### config.mk
export PLATFORM = asap7
export DESIGN_NAME = signext_unit
export DESIGN_NICKNAME = d
export VERILOG_FILES = /design/src/rtl/signext_pkg.sv /design/src/rtl/signext_decode.sv /design/src/rtl/signext_unit.sv
export SDC_FILE = /design/constraint.sdc
export NUM_CORES = 1
export LEC_CHECK = 0
export BUFFER_PORTS_ARGS = -buffer_cell BUFx2_ASAP7_75t_R
export CAP_MARGIN = 20
export CORE_UTILIZATION = 39
export CORNER = TC
export CTS_BUF_LIST = BUFx8_ASAP7_75t_R BUFx16f_ASAP7_75t_R
export CTS_CLUSTER_DIAMETER = 30
export CTS_CLUSTER_SIZE = 30
export DETAILED_ROUTE_END_ITERATION = 16
export PLACE_DENSITY_LB_ADDON = 0.08
export SLEW_MARGIN = 40
export SYNTH_ARGS = -nofsm -noshare
export SYNTH_HDL_FRONTEND = slang
export SYNTH_SLANG_ARGS = --single-unit
### constraint.sdc
# times in ps, capacitances in fF
create_clock -name clk -period 355 [get_ports clk]
set_input_delay 71 -clock clk [delete_from_list [all_inputs] [get_ports clk]]
set_output_delay 71 -clock clk [all_outputs]
set_load 10 [all_outputs]
### src/rtl/signext_pkg.sv
// Shared opcode constants, immediate format enum and field positions for the
// LEGv8 immediate sign-extension unit.
package signext_pkg;

  localparam logic [10:0] OP_LDUR = 11'b11111000010;
  localparam logic [10:0] OP_STUR = 11'b11111000000;
  localparam logic [7:0]  OP_CBZ  = 8'b10110100;
  localparam logic [7:0]  OP_CBNZ = 8'b10110101;
  localparam logic [9:0]  OP_ADDI = 10'b1001000100;
  localparam logic [9:0]  OP_SUBI = 10'b1101000100;
  localparam logic [5:0]  OP_B    = 6'b000101;
  localparam logic [5:0]  OP_BL   = 6'b100101;

  typedef enum logic [2:0] {
    FMT_NONE,
    FMT_D,
    FMT_CB,
    FMT_I,
    FMT_B
  } imm_fmt_e;

  localparam int D_MSB  = 20;
  localparam int D_LSB  = 12;
  localparam int CB_MSB = 23;
  localparam int CB_LSB = 5;
  localparam int I_MSB  = 21;
  localparam int I_LSB  = 10;
  localparam int B_MSB  = 25;
  localparam int B_LSB  = 0;

  localparam int D_W  = D_MSB - D_LSB + 1;
  localparam int CB_W = CB_MSB - CB_LSB + 1;
  localparam int I_W  = I_MSB - I_LSB + 1;
  localparam int B_W  = B_MSB - B_LSB + 1;

endpackage

### src/rtl/signext_decode.sv
// Opcode classifier: maps instruction bits [31:21] to an immediate format.
// SIGNEXT_EXT_FMT_EN adds the I- and B-formats below CB in priority.
module signext_decode
  import signext_pkg::*;
(
  input  logic [10:0] op,
  output imm_fmt_e    fmt
);

  always_comb begin
    if (op == OP_LDUR || op == OP_STUR) begin
      fmt = FMT_D;
    end else if (op[10:3] == OP_CBZ || op[10:3] == OP_CBNZ) begin
      fmt = FMT_CB;
`ifdef SIGNEXT_EXT_FMT_EN
    end else if (op[10:1] == OP_ADDI || op[10:1] == OP_SUBI) begin
      fmt = FMT_I;
    end else if (op[10:5] == OP_B || op[10:5] == OP_BL) begin
      fmt = FMT_B;
`endif
    end else begin
      fmt = FMT_NONE;
    end
  end

endmodule

### src/rtl/signext_unit.sv
// LEGv8 immediate extraction and sign-extension with a registered copy.
// Optional I/B formats are enabled by defining SIGNEXT_EXT_FMT_EN.
module signext_unit
  import signext_pkg::*;
#(
  parameter int DATA_W  = 64,
  parameter int INSTR_W = 32
) (
  input  logic               clk,
  input  logic               rst_n,
  input  logic [INSTR_W-1:0] a,
  output logic [DATA_W-1:0]  y,
  output logic               hit,
  output logic [DATA_W-1:0]  y_q,
  output logic               hit_q
);

  imm_fmt_e fmt;

  signext_decode u_decode (
    .op  (a[31:21]),
    .fmt (fmt)
  );

`ifndef SIGNEXT_EXT_FMT_EN
  // Low bits carry register numbers only; no enabled format reads them.
  logic unused_low_bits;
  assign unused_low_bits = ^a[4:0];
`endif

  always_comb begin
    // NOTE: defaults first so every path assigns y/hit and no latch is inferred.
    y   = '0;
    hit = 1'b0;
    case (fmt)
      FMT_D: begin
        y   = {{(DATA_W-D_W){a[D_MSB]}}, a[D_MSB:D_LSB]};
        hit = 1'b1;
      end
      FMT_CB: begin
        y   = {{(DATA_W-CB_W){a[CB_MSB]}}, a[CB_MSB:CB_LSB]};
        hit = 1'b1;
      end
      FMT_I: begin
        y   = {{(DATA_W-I_W){1'b0}}, a[I_MSB:I_LSB]};
        hit = 1'b1;
      end
      FMT_B: begin
        y   = {{(DATA_W-B_W){a[B_MSB]}}, a[B_MSB:B_LSB]};
        hit = 1'b1;
      end
      default: ;
    endcase
  end

  always_ff @(posedge clk or negedge rst_n) begin
    if (!rst_n) begin
      y_q   <= '0;
      hit_q <= 1'b0;
    end else begin
      // NOTE: non-blocking so the register samples the pre-edge combinational value.
      y_q   <= y;
      hit_q <= hit;
    end
  end

endmodule

==> results.md, run 1 <==
- Class of the worst hold path: primary input to async pin
- Die Span Y: 9.55 um
- Final setup viols: 0
- Synth area leaders: DFFASRHQNx1, BUFx2, AND4x1
- Drt via density: 5.19
- Row count: 27
- Routability cong.: 0.522
- Vias in the first global route: 1705
- Vias: 1805
- TritonCTS Buffers: 3
- Die width: 9.55 um
- Sequential area share after synthesis: 34.1%
- Post-Syn Instances: 202
- WL/cell: 1.55 um
- Pwr Total: 0.113 mW
- Clock buffer depth: 2
- Hold violation total from the final report: 0
- Critical path's most frequent cell: BUFx2
- Initial Util: 40.6%
- Crit. End Element: output pin
- Detailed router's first-iteration violation count: 38
- Relative slew slack: 72.4%
- Reg clk slew, reported paths: 15 ps
- H-tree levels: 1
- Slowest stage delay, CP: 51 ps
- Placed instance area: 29.8 um^2
- Arrival time worst endpoint: 271 ps
- Ys flop type: DFFASRHQNx1
- Synth cell count leaders: BUFx2, INVx1, DFFASRHQNx1, AND4x1, OA21x2
- Cts hold-fix bufs: 0
- Share of layout cells above drive strength 1: 66.0%
- Area grow syn2layout: 36.6%
- Post_cts resized: 0
- Drt pass-1 iters: 2
- Crit Path Class: primary input to output pin
- Worst slew pin tran: 88.4 ps
- Total die area: 91.1 um^2
- Synthesized cell area: 22.2 um^2
- Status: completed
- Placed cells: 345
- RSZ-0062 raised after global routing: no
- Overall routing resource usage: 6.82%
- Ys async rst share: 100%
- DRC: 0
- CP Cell Sequence: BUFx2 > OR4x1 > NOR3x2 > OA21x2 > BUFx6f > BUFx2
- # diodes: 0
- Post-Layout Inst Area: 30.3 um^2
- # Max-Cap Violations: 0
- First-pass GRT wire length: 773 um
- Syn Area/Cell: 0.110 um^2
- Post-route minimum period: 342 ps
- Post-DRT Antenna Nets: 0
- Leak pwr: 30.7 nW
- Critical path fanouts, max: 46
- Pwr per Cell Area: 3720 mW/mm^2
- Area share of the largest cell type after synthesis: 34.1%
- Largest net degree at the start of global routing: 47
- Core area: 54.7 um^2
- Max Freq: 2920 MHz
- Max Slew Vio Count: 0
- Final nets: 330
- Cell chosen for the clock root: BUFx8
- I/O pins: 164
- Finished Layout Cells: 348
- Fill cells: 340
- CP required: 284 ps
- Port bufs: 158
- Worst path slowest cell: OR4x1
- Synthesized flop and latch total: 20
- Largest area contributor in the netlist: DFFASRHQNx1
- TritonCTS clock tree: done
- Netlist cell types: 16
- Tcrit/Tclk final: 96.4%
- Top-count cell post-synth: BUFx2
- Post-CTS Setup Bufs: 0
- Total Wirelength: 541 um
- Synth Warn #: 1
- Peak VDD IR: 0.00153 V
- Dpl hpwl: 457 um
- Worst Setup Start Kind: primary input
- Overflow after GRT: 0
- Sink Count: 20
==> metrics by stage <==
stage                     util, %  TNS [ps]  setup slack, ps  hold slack [ps]
after floorplan                 -     -1627            -36.5             49.8
after detailed placement     54.5         0             13.1             86.6
after global routing         55.4         0             4.70             38.4
final                        55.4         0             12.7             36.9
after CTS                    55.4         0             12.0             37.4
after global placement       54.5         0             14.3             86.0
==> placed cells by master (no fill, tap or decap), drive strengths merged <==
master and n:
OA211 1, DFFASRHQN 20, NAND2 1, NOR2 1
OA21 19, INV 32, TIEHI 20, AND4 19
NOR3 9, BUF 170, OR4 1, AND3 1
==> sequential cells by signal, indices dropped and copies added, names as in the netlist <==
register / count
y_q: 19
hit_q: 1
==> how the worst max path moves through the flow <==
stage	from	depth (start not counted)	end
floorplan	a[21]	5	y[19]
global placement	a[26]	6	y[41]
detailed placement	a[26]	6	y[63]
CTS	a[26]	6	y[63]
global route	a[26]	6	y[63]
finish	a[26]	6	y[38]
==> cell families (layout without fill, tap and decap cells) <==
logic type	after synthesis	after routing	synth area share [%]
other cells	1	20	0.197
flops	20	20	34.1
compound gates	20	20	9.26
simple gates	32	32	17.7
buf+inv	129	202	38.7
==> layout make-up <==
class                           count  area [um^2]  share of cell area [%]
Tie cell                           20        0.875                    2.88
Multi-Input combinational cell     52         5.99                    19.8
Timing Repair Buffer              167         12.4                    40.7
Clock buffer                        3        0.525                    1.73
Sequential cell                    20         7.58                    25.0
Inverter                           32         1.43                    4.71
Tap cell                           54         1.57                    5.19
==> critical path: cells and delay by family <==
kind            cells  cell delay, ps
buf+inv             3              98
simple gates        2              67
compound gates      1              27
==> report_power, final <==
group / internal, mW / switching (mW) / leakage, nW
Clock: 0.0288 / 0.0201 / 0.716
Sequential: 0.0364 / 0.0000684 / 2.80
Combinational: 0.00879 / 0.0188 / 27.2
Total: 0.0741 / 0.0389 / 30.7
==> per-layer routing <==
layer	up-vias	GRT usage (%)	routed length, um
M2	834	11.0	159
M5	2	5.47	63
M4	78	5.65	108
M1	710	-	-
M7	-	0	0
M3	181	12.1	210
M6	0	0	0
Note: power is estimated with default switching activity, not from simulation.
==> run 2, diff against run 1 <==
CELL_PAD_IN_SITES_DETAIL_PLACEMENT = 2   (was not set)
CELL_PAD_IN_SITES_GLOBAL_PLACEMENT = 2   (was not set)
CORE_UTILIZATION = 19   (was 39)
==> run 2 against run 1 <==
Design area is 2.5% higher. Count of clock-buffer cells in the layout stayed put. Total power is 1.4% higher. Cell count is 6.9% higher. Clock power is 2% higher. Non-clock buffer count stayed put. Fmax is 0.15% higher. Critical path depth stayed put. Worst setup slack better by 0.50 ps. Sequential share of layout area is 0.61 points lower. Critical path type unchanged. Critical endpoint is now y[37].
==> results.md, run 2 (synthesis gave the netlist of run 1 again) <==
- Status: completed
- Dpl hpwl: 587 um (+28%)
- Class of the worst hold path: primary input to async pin
- Post-CTS Setup Bufs: 0 (unchanged)
- Max Freq: 2930 MHz (+0.15%)
- WL/cell: 1.90 um (+22%)
- Pwr per Cell Area: 3680 mW/mm^2 (-1.1%)
- TritonCTS clock tree: done
- First-pass GRT wire length: 994 um (+29%)
- Arrival time worst endpoint: 271 ps (about the same)
- Finished Layout Cells: 372 (+6.9%)
- Logic pwr share: 24.4% (about the same)
- Worst Setup Start Kind: primary input
- Drt via density: 4.95 (-4.5%)
- Peak VDD IR: 0.00123 V (-20%)
- Buffers & Inverters on Critical Path: 3 (unchanged)
- Critical path's most frequent cell: BUFx2
- M2 Use GR: 9.80% (-1.2 points)
- Register with the most flip-flops: y_q
- Core area: 113 um^2 (+110%)
- Die Span Y: 12.8 um (+34%)
- CP required: 284 ps (about the same)
- M4 Resource Use GR: 3.25% (-2.4 points)
- Share of layout cells above drive strength 1: 66.0% (unchanged)
- Initial Util: 19.6% (-21 points)
- Register area: 7.58 um^2 (unchanged)
- Int Pwr: 0.0741 mW (about the same)
- Final nets: 330 (unchanged)
- Row count: 39 (+44%)
- Sw Ratio: 35.3% (+0.89 points)
- Vias: 1842 (+2.0%)
- RSZ-0062 raised after global routing: no
- Post-DRT Antenna Nets: 0 (unchanged)
- Cell chosen for the clock root: BUFx8
- Fill cells: 697 (+110%)
- Post-route minimum period: 342 ps (-0.500 ps)
- # Max-Cap Violations: 0 (unchanged)
- GRT M3 Usage: 8.42% (-3.7 points)
- Max Slew Vio Count: 0 (unchanged)
- Area of the multi-input gates: 5.99 um^2 (unchanged)
- Most frequent cells in the layout: BUFx2, INVx1, DFFASRHQNx1, TIEHIx1
- DRC: 0 (unchanged)
- GRT busiest layer: M2
- Hold violation total from the final report: 0 (unchanged)
- Placed cells: 369 (+7.0%)
- Clock share of power: 43.7% (+0.4 points)
- Reg clk slew, reported paths: 16 ps (about the same)
- Die width: 12.8 um (+34%)
- Final setup viols: 0 (unchanged)
- Slowest stage delay, CP: 51 ps (about the same)
- Overflow after GRT: 0 (unchanged)
- Cts hold-fix bufs: 0 (unchanged)
- Relative slew slack: 70.7% (-1.7 points)
- TritonCTS Buffers: 3 (unchanged)
- Placed instance area: 30.6 um^2 (+2.5%)
- I/O pins: 164 (unchanged)
- CP startpoint: a[26]
- Routability cong.: 0.498 (-4.6%)
- CP Cell Sequence: BUFx2 > OR4x1 > NOR3x2 > OA21x2 > BUFx10 > BUFx2
- Post_cts resized: 0 (unchanged)
- Port bufs: 158 (unchanged)
- # diodes: 0 (unchanged)
- Drt pass-1 iters: 4 (+2)
- Max reg flops: 19 (unchanged)
- Vias in the first global route: 1837 (+7.7%)
- H-tree levels: 1 (unchanged)
- Tcrit/Tclk final: 96.3% (-0.14 points)
- Worst path slowest cell: OR4x1
- Overall routing resource usage: 4.86% (-2.0 points)
- Crit. End Element: output pin
- Detailed router's first-iteration violation count: 26 (-32%)
- Family with the most delay on the worst path: buffers and inverters
- Post-Layout Inst Area: 31.1 um^2 (+2.5%)
- Critical path fanouts, max: 46 (unchanged)
- Worst slew pin tran: 93.8 ps (+5.34 ps)
- Clock buffer depth: 2 (unchanged)
- Leading cell type in the layout, fill and taps excluded: BUFx2
- Total Wirelength: 706 um (+30%)
- Crit Path Class: primary input to output pin
- Top Registers: y_q x19, hit_q x1
- Sequential Power Share: 31.8% (-0.5 points)
- Pwr Total: 0.115 mW (+1.4%)
- Area grow syn2layout: 40.1%
- P_sw: 0.0405 mW (+4.0%)
- Leak pwr: 30.9 nW (+0.63%)
- Total die area: 164 um^2 (+80%)
- Largest net degree at the start of global routing: 47 (unchanged)
- Sink Count: 20 (unchanged)
==> run 2: worst max path at each step <==
stage	to	slack, ps	depth (start not counted)
detailed placement	y[15]	12	6
CTS	y[15]	12	6
finish	y[37]	13	6
floorplan	y[19]	-37	5
global placement	y[15]	13	6
global route	y[48]	3	6
==> run 2: area by class of cell <==
cell class	count	area share, %
timing repair buffer	167	39.9
sequential	20	24.4
multi-input combinational	52	19.3
tap	78	7.31
inverter	32	4.59
tie	20	2.81
clock buffer	3	1.69
==> run 2: per-layer routing <==
layer,up-vias,routed length [um],part of all wire (%)
M4,74,104,15
M5,0,62,8.8
M1,710,-,-
M2,887,268,38
M6,0,0,0
M7,-,0,0
M3,171,272,39
==> run 2: per-stage QoR <==
| step | hold slack (ps) | setup slack, ps | utilization [%] | TNS, ps |
|---|---|---|---|---|
| 2_1_floorplan | 49.8 | -36.5 | - | -1627 |
| 3_3_place_gp | 88.3 | 13.2 | 27.0 | 0 |
| 3_5_place_dp | 88.0 | 12.4 | 27.0 | 0 |
| 4_1_cts | 37.4 | 12.1 | 27.5 | 0 |
| 5_1_grt | 38.0 | 2.63 | 27.5 | 0 |
| 6_report | 36.4 | 13.2 | 27.5 | 0 |
==> run 2: power groups by stage <==
stage	Combinational (mW)	Sequential, mW	Clock [mW]
global placement	0.0283	0.0374	0
CTS	0.0284	0.0365	0.0519
finish	0.0280	0.0365	0.0501
global route	0.0295	0.0364	0.0536
floorplan	0.0184	0.0374	0
detailed placement	0.0284	0.0374	0
==> run 3, diff against run 2 <==
ABC_AREA = 1   (was not set)
CORE_UTILIZATION = 20   (was 19)
CTS_CLUSTER_DIAMETER = not set   (was 30)
==> run 3 against run 2 <==
Via count down 5.5%. Critical path type unchanged. Die area down 0.37%. Critical endpoint is now y[15]. Sequential share of layout area down 0.94 points.
==> results.md, run 3 <==
- Status: completed
- Vias in the first global route: 1893 (+3.0%)
- Post-route setup slack: 22.2 ps (+8.99 ps)
- Reg clk slew, reported paths: 15 ps (about the same)
- Pwr Total: 0.125 mW (+9.4%)
- Overall routing resource usage: 4.70% (-0.16 points)
- Syn Area/Cell: 0.116 um^2 (+5.8%)
- Die width: 12.8 um (-0.19%)
- Final setup viols: 0 (unchanged)
- Ys async rst share: 100% (unchanged)
- Initial Util: 20.6% (+0.94 points)
- Post-Syn Instances: 200 (-0.99%)
- Pre-CTS setup slack: 25.5 ps (+13.1 ps)
- Max reg flops: 19 (unchanged)
- Synth Warn #: 1 (unchanged)
- Arrival time worst endpoint: 262 ps (-9 ps)
- Worst slew pin tran: 94.1 ps (+0.351 ps)
- Post-Layout Inst Area: 32.4 um^2 (+4.0%)
- Port bufs: 158 (unchanged)
- Vias: 1741 (-5.5%)
- Total Wirelength: 648 um (-8.2%)
- Cell chosen for the clock root: BUFx8
- H-tree levels: 1 (unchanged)
- Top-count cell post-synth: BUFx2
- Share of layout cells above drive strength 1: 61.3% (-4.7 points)
- Placed cells: 366 (-0.81%)
- Hold slack: 36.9 ps (+0.506 ps)
- Area share of the largest cell type after synthesis: 32.6% (-1.6 points)
- Register with the most flip-flops: y_q
- Setup TNS: 0 ps (unchanged)
- WL/cell: 1.75 um (-7.7%)
- Max Freq: 3010 MHz (+2.7%)
- Placed instance area: 31.7 um^2 (+3.5%)
- Die Span Y: 12.8 um (-0.19%)
- Worst Setup Start Kind: primary input
- Finished Layout Cells: 370 (-0.54%)
- Clock buffer depth: 2 (unchanged)
- Hold violation total from the final report: 0 (unchanged)
- Max Slew Vio Count: 0 (unchanged)
- Ys flop type: DFFASRHQNx1
- Peak VDD IR: 0.00101 V (-18%)
- Crit Path Class: primary input to output pin
- Synthesized cell area: 23.3 um^2 (+4.8%)
- Synth area leaders: DFFASRHQNx1, BUFx2, NAND3x1
- Synthesized flop and latch total: 20 (unchanged)
- Area grow syn2layout: 39.0%
- Dpl hpwl: 540 um (-8.2%)
- I/O pins: 164 (unchanged)
- Synth cell count leaders: BUFx2, INVx1, DFFASRHQNx1, NAND3x1, OAI21x1
- Pwr per Cell Area: 3870 mW/mm^2 (+5.1%)
- Crit. End Element: output pin
- Relative slew slack: 70.6% (-0.11 points)
- Post-route minimum period: 333 ps (-8.99 ps)
- Core area: 113 um^2 (unchanged)
- Drt pass-1 iters: 4 (unchanged)
- Leading cell type in the layout, fill and taps excluded: BUFx2
- Largest area contributor in the netlist: DFFASRHQNx1
- DRC: 0 (unchanged)
- Largest net degree at the start of global routing: 48 (+2.1%)
- Routability cong.: 0.513 (+3.1%)
- Post-DRT Antenna Nets: 0 (unchanged)
- Sink Count: 20 (unchanged)
- Post_cts resized: 0 (unchanged)
- TritonCTS Buffers: 3 (unchanged)
- First-pass GRT wire length: 961 um (-3.3%)
- CP required: 284 ps (about the same)
- Row count: 39 (unchanged)
- # diodes: 0 (unchanged)
- Detailed router's first-iteration violation count: 26 (unchanged)
- RSZ-0062 raised after global routing: no
- Top Registers: y_q x19, hit_q x1
- Final nets: 327 (-0.91%)
- Drt via density: 4.71 (-5.0%)
- Post-CTS Setup Bufs: 0 (unchanged)
- Critical path fanouts, max: 19 (-59%)
- Class of the worst hold path: primary input to async pin
- Netlist cell types: 18 (+2)
- Tcrit/Tclk final: 93.7% (-2.5 points)
- Total die area: 163 um^2 (-0.37%)
- TritonCTS clock tree: done
- Cts hold-fix bufs: 0 (unchanged)
- Sequential area share after synthesis: 32.6% (-1.6 points)
- Final Util: 28.6% (+1.1 points)
- # Max-Cap Violations: 0 (unchanged)
- Overflow after GRT: 0 (unchanged)
- Leak pwr: 32.0 nW (+3.5%)
- Most frequent cells in the layout: BUFx2, INVx1, DFFASRHQNx1, TIEHIx1, NAND3x1
-- run 3: cell count changes in the layout (fill, tap and decap cells not counted), moves of 4 or more --
cell,change
OA21x2,-19
NAND3x1,+19
AND4x1,-19
BUFx6f,+4
BUFx3,-6
NOR3x1,-8
OAI21x1,+18
-- run 3: critical path, stage by stage --
cell and delay, ps:
BUFx2 15, INVx2 6, NAND2x1 17, NOR2x1 22
BUFx6f 35, NAND2x1 28, AOI21x1 17, BUFx2 39
-- run 3: kinds of logic (layout without fill, tap and decap cells) --
kind of cell    count (synthesis)  count (layout)  share of synthesized area, %
compound gates                 19              19                          9.52
simple gates                   32              32                          20.5
flops                          20              20                          32.6
other cells                     1              20                         0.188
buf+inv                       128             201                          37.2
-- run 3: power by group --
part           internal [mW]  leakage (nW)  total [mW]  switching, mW
Sequential            0.0364          2.80      0.0365      0.0000713
Clock                 0.0382         0.955      0.0610         0.0228
Combinational        0.00789          28.2      0.0279         0.0199
-- run 3: how the worst max path moves through the flow --
| stage | start | endpoint | slack (ps) | depth (start not counted) |
|---|---|---|---|---|
| 6_report | a[25] | y[15] | 22 | 8 |
| 5_1_grt | a[25] | y[15] | 13 | 8 |
| 4_1_cts | a[25] | y[15] | 26 | 8 |
| 3_5_place_dp | a[25] | y[15] | 25 | 8 |
| 3_3_place_gp | a[25] | y[15] | 27 | 8 |
| 2_1_floorplan | a[24] | y[19] | -70 | 5 |
-- run 3: area by class of cell --
cell class / count / area (um^2)
fill: 678 / 80.8
timing repair buffer: 164 / 12.3
sequential: 20 / 7.58
multi-input combinational: 51 / 7.16
tap: 78 / 2.27
inverter: 33 / 1.49
tie: 20 / 0.875
clock buffer: 4 / 0.700
-- run 3: metal layers --
layer / vias to the layer above / track usage [%] / routed length, um
M5: 0 / 2.48 / 57
M4: 82 / 3.38 / 94
M2: 815 / 8.36 / 219
M7: - / 0 / 0
M6: 0 / 0 / 0
M1: 672 / - / -
M3: 172 / 9.05 / 276
